--- config.mk ---
export PLATFORM = ihp-sg13g2
export DESIGN_NAME = framebuffer_loader
export DESIGN_NICKNAME = d
export VERILOG_FILES = /design/src/rtl/framebuffer_loader.sv
export SDC_FILE = /design/constraint.sdc
export NUM_CORES = 1
export LEC_CHECK = 0
export BUFFER_PORTS_ARGS = -buffer_cell sg13g2_buf_2
export CAP_MARGIN = 20
export CORE_MARGIN = 35
export CORE_UTILIZATION = 30
export DETAILED_ROUTE_END_ITERATION = 10
export PLACE_DENSITY_LB_ADDON = 0.1
export SYNTH_ARGS = -nofsm -noshare
export SYNTH_HDL_FRONTEND = slang
export SYNTH_SLANG_ARGS = --single-unit
export TNS_END_PERCENT = 50
--- constraint.sdc ---
create_clock -name clk_in -period 1.4 [get_ports clk_in]
set_clock_uncertainty 0.2 [all_clocks]
set_input_delay 0.14 -clock clk_in [delete_from_list [all_inputs] [get_ports clk_in]]
set_output_delay 0.14 -clock clk_in [all_outputs]
set_load 0.05 [all_outputs]
--- src/rtl/framebuffer_loader.sv ---
// framebuffer_loader
//   Receives a byte stream from the UART receiver, parses the packet header
//   (SYNC, ADDR_HI, ADDR_LO, LEN_HI, LEN_LO) and writes the payload bytes one
//   after another into the 4096x8 port-A view of the framebuffer.
//
// Ports
//   clk_in          root clock, rising edge
//   reset           synchronous, active-high
//   rx_data[7:0]    received byte, valid while rx_strobe is high
//   rx_strobe       one-cycle pulse per received byte
//   ram_address     port-A byte address (held between writes)
//   ram_data_out    port-A write data   (held between writes)
//   ram_clk_enable  port-A clock enable, high only in a write cycle
//   ram_write       port-A write enable, same timing as ram_clk_enable
//   busy            high whenever the parser is not in IDLE
//   frame_done      one-cycle pulse together with the final payload write
//   error           one-cycle pulse when a stalled packet is abandoned
//
// Handshake: rx_strobe is a valid-only pulse. There is no ready; every
// strobed byte is consumed in the cycle it is presented, and the matching
// write appears on the RAM port in the following cycle.
module framebuffer_loader #(
  parameter logic [7:0]               SYNC_BYTE      = 8'hA5,
  parameter int                       TIMEOUT_WIDTH  = 20,
  parameter logic [TIMEOUT_WIDTH-1:0] TIMEOUT_CYCLES = 20'd1000000
) (
  input  logic        clk_in,
  input  logic        reset,
  input  logic [7:0]  rx_data,
  input  logic        rx_strobe,
  output logic [11:0] ram_address,
  output logic [7:0]  ram_data_out,
  output logic        ram_clk_enable,
  output logic        ram_write,
  output logic        busy,
  output logic        frame_done,
  output logic        error
);

  typedef enum logic [2:0] {
    S_IDLE    = 3'd0,
    S_ADDR_HI = 3'd1,
    S_ADDR_LO = 3'd2,
    S_LEN_HI  = 3'd3,
    S_LEN_LO  = 3'd4,
    S_DATA    = 3'd5
  } state_t;

  // The counter is compared against TIMEOUT_CYCLES-1 so that the abort lands
  // on the edge where the idle count would reach TIMEOUT_CYCLES.
  localparam logic [TIMEOUT_WIDTH-1:0] TIMEOUT_LAST =
    TIMEOUT_CYCLES - TIMEOUT_WIDTH'(1);

  state_t                   state, state_next;
  logic [3:0]               addr_hi, addr_hi_next;
  logic [3:0]               len_hi, len_hi_next;
  logic [11:0]              ptr, ptr_next;
  logic [11:0]              remaining, remaining_next;
  logic [TIMEOUT_WIDTH-1:0] idle_cnt, idle_cnt_next;
  logic [11:0]              address_next;
  logic [7:0]               data_next;
  logic                     write_next;
  logic                     frame_done_next;
  logic                     error_next;
  logic                     timeout_hit;

  // A strobe in the same cycle always beats the timeout.
  assign timeout_hit = !rx_strobe && (state != S_IDLE) && (idle_cnt == TIMEOUT_LAST);

  assign busy = (state != S_IDLE);

  // State and output registers.
  always_ff @(posedge clk_in) begin
    if (reset) begin
      state          <= S_IDLE;
      addr_hi        <= '0;
      len_hi         <= '0;
      ptr            <= '0;
      remaining      <= '0;
      idle_cnt       <= '0;
      ram_address    <= '0;
      ram_data_out   <= '0;
      ram_clk_enable <= 1'b0;
      ram_write      <= 1'b0;
      frame_done     <= 1'b0;
      error          <= 1'b0;
    end else begin
      state          <= state_next;
      addr_hi        <= addr_hi_next;
      len_hi         <= len_hi_next;
      ptr            <= ptr_next;
      remaining      <= remaining_next;
      idle_cnt       <= idle_cnt_next;
      ram_address    <= address_next;
      ram_data_out   <= data_next;
      ram_clk_enable <= write_next;
      ram_write      <= write_next;
      frame_done     <= frame_done_next;
      error          <= error_next;
    end
  end

  // Next-state logic.
  always_comb begin
    state_next = state;
    if (rx_strobe) begin
      case (state)
        S_IDLE:    if (rx_data == SYNC_BYTE) state_next = S_ADDR_HI;
        S_ADDR_HI: state_next = S_ADDR_LO;
        S_ADDR_LO: state_next = S_LEN_HI;
        S_LEN_HI:  state_next = S_LEN_LO;
        S_LEN_LO:  state_next = S_DATA;
        S_DATA:    if (remaining == 12'd0) state_next = S_IDLE;
        default:   state_next = S_IDLE;
      endcase
    end else if (timeout_hit) begin
      state_next = S_IDLE;
    end
  end

  // Datapath / output next values.
  always_comb begin
    addr_hi_next    = addr_hi;
    len_hi_next     = len_hi;
    ptr_next        = ptr;
    remaining_next  = remaining;
    address_next    = ram_address;
    data_next       = ram_data_out;
    write_next      = 1'b0;
    frame_done_next = 1'b0;
    error_next      = 1'b0;

    if (rx_strobe || (state == S_IDLE) || timeout_hit) begin
      idle_cnt_next = '0;
    end else begin
      idle_cnt_next = idle_cnt + TIMEOUT_WIDTH'(1);
    end

    if (rx_strobe) begin
      case (state)
        S_ADDR_HI: addr_hi_next   = rx_data[3:0];
        S_ADDR_LO: ptr_next       = {addr_hi, rx_data};
        S_LEN_HI:  len_hi_next    = rx_data[3:0];
        // remaining holds (bytes left - 1); zero marks the last byte.
        S_LEN_LO:  remaining_next = {len_hi, rx_data};
        S_DATA: begin
          write_next   = 1'b1;
          address_next = ptr;
          data_next    = rx_data;
          ptr_next     = ptr + 12'd1;
          if (remaining == 12'd0) begin
            frame_done_next = 1'b1;
          end else begin
            remaining_next = remaining - 12'd1;
          end
        end
        default: ;
      endcase
    end else if (timeout_hit) begin
      error_next = 1'b1;
    end
  end

endmodule

==> metrics.md, run 1 <==
| Metric | Value |
|---|---|
| CTS tree | `done` |
| WHS | `27.07 ps` |
| Status | `complete, but fails checks` |
| Measured slew at the worst slew-check pin | `between 200 and 250 ps` |
| RD Place Congestion | `around 0.5` |
| Core area | `around 25000 um^2` |
| CP required | `about 1400 ps` |
| Die width | `229.2 um` |
| PnR worst setup slack | `9.700 ps` |
| FF+latch area | `between 3000 and 4000 um^2` |
| 1st-pass router iterations | `4` |
| Switching Power | `between 800 and 900 uW` |
| Switching Fraction | `0.1460` |
| Leakage | `956.6 nW` |
| RSZ-0062 raised after global routing | `yes` |
| Int Pwr | `approximately 4.8 mW` |
| Max cap viols | `0` |
| Beginning of the worst hold path | `rx_data[0]` |
| Die Y | `229.2 um` |
| Vias in the first global route | `a little under 4000` |
| Wire length per cell | `21.89 um` |
| Hold crit path type | `input port to flip-flop` |
| # DRC | `0` |
| Largest net degree at the start of global routing | `17` |
| # clock sinks | `78` |
| CP startpoint | `remaining[9]` |
| Pins over their fanout limit | `1` |
| Initial DRC count | `~170` |
| Failing checks | `fanout limit` |
| Global-route wire length before repair | `about 24000 um` |
| Critical Path Fanout Max | `5` |
| Setup violators final | `0` |
| Ys flop type | `dfrbpq_1` |
| Sequential element share of the synthesized area | `0.5029` |
| Tmin final | `~1400 ps` |
| I/O pin count | `36` |
| FP Rows | `41` |
| Share of layout cells above drive strength 1 | `0.1497` |
| Multi-input logic area | `between 3000 and 4000 um^2` |
| Endpoint type of the worst setup path | `flip-flop` |
| Die ar. | `roughly 53000 um^2` |
| Gr usage total | `0.03971` |
| Reg-to-reg startpoint | `remaining[9]` |
| Syn Inst Count | `around 480` |
| Cell taking the most area after synthesis | `dfrbpq_1` |
| Number of buffers created by CTS | `17` |
| Fill count | `roughly 1600` |
| Root Driver | `buf_8` |
| Clk buf depth | `2` |
| Gate power share | `0.019` |
| Peak Freq | `719.3 MHz` |
| Max-slew violation count | `0` |
| Grt ovf | `0` |
| Top cells by count, synth | `dfrbpq_1 (78), nand2_1 (66), a21oi_1 (63), nor2_1 (42), o21ai_1 (42)` |
| Top cells by area, synth | `dfrbpq_1 (50%), a21oi_1 (7.5%), nand2_1 (6.3%)` |
| Antenna Nets Post-Route | `0` |
| Synth Cell Area | `approximately 7600 um^2` |
| Initial Utilization | `0.3086` |
| Most common cell in the netlist | `dfrbpq_1` |
| H-Tree Depth | `4` |
| Synth top area share | `0.5029` |
| Via density | `~5.4` |
| I/O Buffers | `35` |
| Dpl ws | `-54.16 ps` |
| CTS clock-pin slew for the worst setup and hold paths | `30 ps` |
| Initial antenna violation count | `0` |
| Synthesis-stage register bit count | `78` |
| Rel. slew slack | `0.9142` |
| Sequential power share | `0.540` |
| Clk pwr share | `0.440` |
| Syn-to-layout area delta | `31.40%` |
| Avg Synthesized Cell Area | `15.73 um^2` |
| Worst Path Arrival | `roughly 1400 ps` |
| Setup_tns | `0 ps` |
| Pwr/cell area | `between 500 and 600 nW/um^2` |
| Post-synth cell types | `35` |
| Nets | `between 600 and 700` |
| Startpoint types | `flip-flop` |
| Via count | `around 3700` |
| Final critical-path share of the clock period | `0.9931` |
| Yosys warning count | `1` |
| Hpwl dp | `around 12000 um` |
| DRT Wirelength | `roughly 15000 um` |
| ANT cells | `0` |
| Clock latency on the worst-skew pair | `300 ps` |
| Peak supply drop | `approximately 14 mV` |
| # Taps | `0` |
| Crit path kind | `flip-flop to flip-flop` |
| Final hold vios | `0` |
[layer usage]
metal | routed length [um] | up-vias | GRT usage
Metal5 | 0 | - | 0
Metal4 | 224 | 0 | 0
Metal3 | 6288 | 58 | 0.06203
Metal2 | 8545 | 1638 | 0.1007
Metal1 | - | 2041 | -
[kinds of logic after synthesis]
logic type,share of synthesized area
flip-flops,0.5029
AO/OA/AOI/OAI,0.1456
XOR/XNOR,0.03629
other,0.0009551
multiplexers,0.004776
AND/OR/NAND/NOR,0.2526
buffers and inverters,0.05683
[power groups by stage]
stage	Combinational, mW	Sequential, mW	Clock [mW]
after floorplan	0.0512	3.04	0
after global placement	0.0926	3.04	0
after detailed placement	0.0920	3.04	0
after CTS	0.108	3.02	2.53
after global routing	0.125	3.01	2.64
final	0.108	3.02	2.46
[cell type report]
| cell class | count | area share |
|---|---|---|
| clock buffer | 17 | 0.07505 |
| sequential | 78 | 0.3831 |
| clock inverter | 2 | 0.001090 |
| multi-input combinational | 352 | 0.3418 |
| tie | 78 | 0.05670 |
| inverter | 12 | 0.006542 |
| timing repair buffer | 149 | 0.1357 |
[repair_timing]
action | 4_1_cts | 5_1_grt
gates resized for setup | 7 | 19
setup buffers | 7 | 7
hold endpoints to repair | 25 | 0
hold buffers | 9 | 0
setup endpoints to repair | 26 | 51
pin swaps | 10 | 31
[sequential cells by signal (all words and copies together), names as in the netlist]
signal        flops
ram_data_out      8
state             3
ptr              12
ram_write         1
idle_cnt         20
frame_done        1
ram_address      12
len_hi            4
addr_hi           4
remaining        12
error             1
[through the flow]
stage / cells / area [um^2] / util / total power [mW]
finish: 688 / 9985 / 0.4055 / 5.585
CTS: 681 / 9849 / 0.4000 / 5.653
detailed placement: 646 / 8863 / 0.3600 / 3.136
global placement: 646 / 8863 / 0.3600 / 3.137
floorplan: 560 / 8158 / - / 3.096
global route: 688 / 9985 / 0.4055 / 5.774
[critical path, cell delays in order, from the launching register on]
cell and delay (ps):
dfrbpq_1 180, or4_1 230, nor4_2 210, a21oi_2 140, buf_4 110, buf_1 80
o21ai_1 50, a21oi_1 80
[cells in the final DEF, fill, tap and decap left out, types with 9 or more instances in the layout]
cell / instances
nand3_1: 15
a21oi_1: 62
inv_1: 14
buf_16: 16
tiehi: 78
xor2_1: 13
dlygate4sd3_1: 9
nor3_1: 12
nor2_1: 28
buf_2: 46
buf_1: 84
nor2_2: 16
nand2b_1: 14
nand2_1: 66
o21ai_1: 42
dfrbpq_1: 76
and2_1: 15
[path summary, 6_finish.rpt]
kind,depth (start not counted),slack [ps],endpoint
max reg2reg,7,10,remaining[8]
max,7,10,remaining[8]
min,4,30,ram_data_out[0]
min reg2reg,2,90,ram_address[4]
Note: power is estimated with default switching activity, not from simulation.
==> inputs of run 2 (changes only) <==
==> constraint.sdc (replaced) <==
create_clock -name clk_in -period 1.5 [get_ports clk_in]
set_clock_uncertainty 0.2 [all_clocks]
set_input_delay 0.15 -clock clk_in [delete_from_list [all_inputs] [get_ports clk_in]]
set_output_delay 0.15 -clock clk_in [all_outputs]
set_load 0.05 [all_outputs]
==> run 2 against run 1 <==
Effect of this change:
- critical endpoint is now remaining[11]
- first-iteration DRC count up 1.2%
- combinational power shrank 6%
- wire length up 0.80%
- the run still ends with fanout limit unresolved
==> metrics.md, run 2 (synthesis gave the netlist of run 1 again) <==
| Metric | Value |
|---|---|
| Status | `complete, but fails checks` |
| Failing checks | `fanout limit` |
| Initial antenna violation count | `0` |
| Nets | `668` |
| Crit path kind | `flip-flop to flip-flop` |
| Peak supply drop | `~6.5 mV` |
| Via count | `between 3000 and 4000` |
| Initial Utilization | `0.3086` |
| Clk pwr share | `0.440` |
| # DRC | `0` |
| DP Cell Count | `around 620` |
| H-Tree Depth | `4` |
| CTS clock-pin slew for the worst setup and hold paths | `roughly 30 ps` |
| Beginning of the worst hold path | `rx_data[0]` |
| Clk buf depth | `2` |
| Gr usage total | `0.04009` |
| Core area | `about 25000 um^2` |
| WHS | `~64 ps` |
| Hold crit path type | `input port to flip-flop` |
| Die width | `roughly 230 um` |
| Die Y | `229.2 um` |
| FP Rows | `41` |
| Endpoint type of the worst setup path | `flip-flop` |
| Startpoint types | `flip-flop` |
| Final critical-path share of the clock period | `0.9463` |
| CTS tree | `done` |
| Fill count | `1582` |
| RD Place Congestion | `around 0.49` |
| Hpwl dp | `around 12000 um` |
| Global-route wire length before repair | `between 20000 and 25000 um` |
| Grt Metal2 use | `0.1027` |
| Share of layout cells above drive strength 1 | `0.1233` |
| Tmin final | `around 1400 ps` |
| CP startpoint | `remaining[8]` |
| Most frequent cells in the layout | `tiehi (78), dfrbpq_1 (74), nand2_1 (66), a21oi_1 (63), buf_1 (60)` |
| I/O pin count | `36` |
| Final hold vios | `0` |
| 1st-pass router iterations | `4` |
| Setup violators final | `0` |
| Worst Path Arrival | `~1400 ps` |
| Max reg flops | `20` |
| Final core occ | `0.3906` |
| Grt Metal4 use | `0.001158` |
| Commonest non-fill, non-tap cell in the layout | `tiehi` |
| Die ar. | `~53000 um^2` |
| Largest net degree at the start of global routing | `17` |
| Root Driver | `buf_8` |
| Rel. slew slack | `0.8913` |
| Reg-to-reg startpoint | `remaining[8]` |
| Clock latency on the worst-skew pair | `about 300 ps` |
| DRT Wirelength | `15180 um` |
| Max-slew violation count | `0` |
| # Taps | `0` |
| Grt ovf | `0` |
| Measured slew at the worst slew-check pin | `272.6 ps` |
| Pins over their fanout limit | `1` |
| Final Non-Filler Cells | `approximately 660` |
| Max cap viols | `0` |
| Switching Power | `roughly 760 uW` |
| # clock sinks | `between 70 and 80` |
| Peak Freq | `just over 700 MHz` |
| GR Layer Usage Metal3 | `0.06091` |
| Top reg by flops | `idle_cnt` |
| Switching Fraction | `0.1460` |
| Via density | `about 5.5` |
| Top Usage Layer GRT | `Metal2` |
| Wire length per cell | `approximately 23 um` |
| Leakage | `979.3 nW` |
| Initial DRC count | `roughly 170` |
| Sequential power share | `0.540` |
| Number of buffers created by CTS | `17` |
| Syn-to-layout area delta | `26.58%` |
| Vias in the first global route | `3785` |
| Critical Path Fanout Max | `5` |
| Pwr/cell area | `541.9 nW/um^2` |
| Int Pwr | `4.450 mW` |
| CP required | `about 1500 ps` |
| ANT cells | `0` |
| Gate power share | `0.019` |
| Antenna Nets Post-Route | `0` |
| I/O Buffers | `35` |
run 2: cell types whose count changed in the layout (fill, tap and decap cells not counted), moves of 2 or more:
cell,before,now
buf_4,6,2
buf_1,84,60
dfrbpq_1,76,74
buf_8,5,2
nor2_2,16,2
dfrbpq_2,2,4
nor2_1,28,42
run 2: power groups by stage:
stage / clock network [mW] / logic, mW / registers (mW)
after floorplan: 0 / 0.0478 / 2.84
final: 2.29 / 0.101 / 2.82
after global routing: 2.44 / 0.115 / 2.81
after detailed placement: 0 / 0.0859 / 2.84
after CTS: 2.35 / 0.100 / 2.82
after global placement: 0 / 0.0863 / 2.84
run 2: timing repair:
action | 4_1_cts | 5_1_grt
gates resized for setup | 0 | 7
endpoints found under the setup margin | 0 | 32
setup buffers | 0 | 7
hold buffers | 9 | 0
hold endpoints to repair | 18 | 0
run 2: final cells by class:
type,instances,area [um^2],area share
sequential,78,3828,0.3980
multi-input combinational,352,3346,0.3479
timing repair buffer,118,1052,0.1094
tie,78,566.1,0.05886
clock inverter,2,10.89,0.001132
clock buffer,17,749.3,0.07791
inverter,12,65.32,0.006791
run 2: layer usage:
metal   vias up  routed length, um  part of all wire
Metal5        -                  0                 0
Metal4        0                455             0.030
Metal2     1601               8485              0.56
Metal1     1988                  -                 -
Metal3       51               6237              0.41
run 2: final timing paths:
kind	endpoint	slack, ps	depth (start not counted)
setup / recovery	remaining[11]	80	7
hold / removal	ram_data_out[0]	60	4
setup reg to reg	remaining[11]	80	7
hold reg to reg	idle_cnt[0]	80	1
run 2: per-stage QoR:
| step | setup TNS [ps] | instance area [um^2] | worst slack [ps] | power, mW |
|---|---|---|---|---|
| after global placement | 0 | 8629 | 57.36 | 2.928 |
| final | 0 | 9618 | 80.50 | 5.212 |
| after global routing | -12.73 | 9618 | -8.949 | 5.374 |
| after detailed placement | 0 | 8629 | 11.60 | 2.927 |
| after CTS | 0 | 9536 | 9.288 | 5.269 |
| after floorplan | 0 | 8158 | 126.3 | 2.889 |
run 2: worst max-delay path, stage by stage (launching register included):
cell and delay [ps]:
dfrbpq_1 200, or4_1 240, nor4_2 150, buf_2 120
a21oi_2 80, buf_1 90, buf_1 80, a221oi_1 130
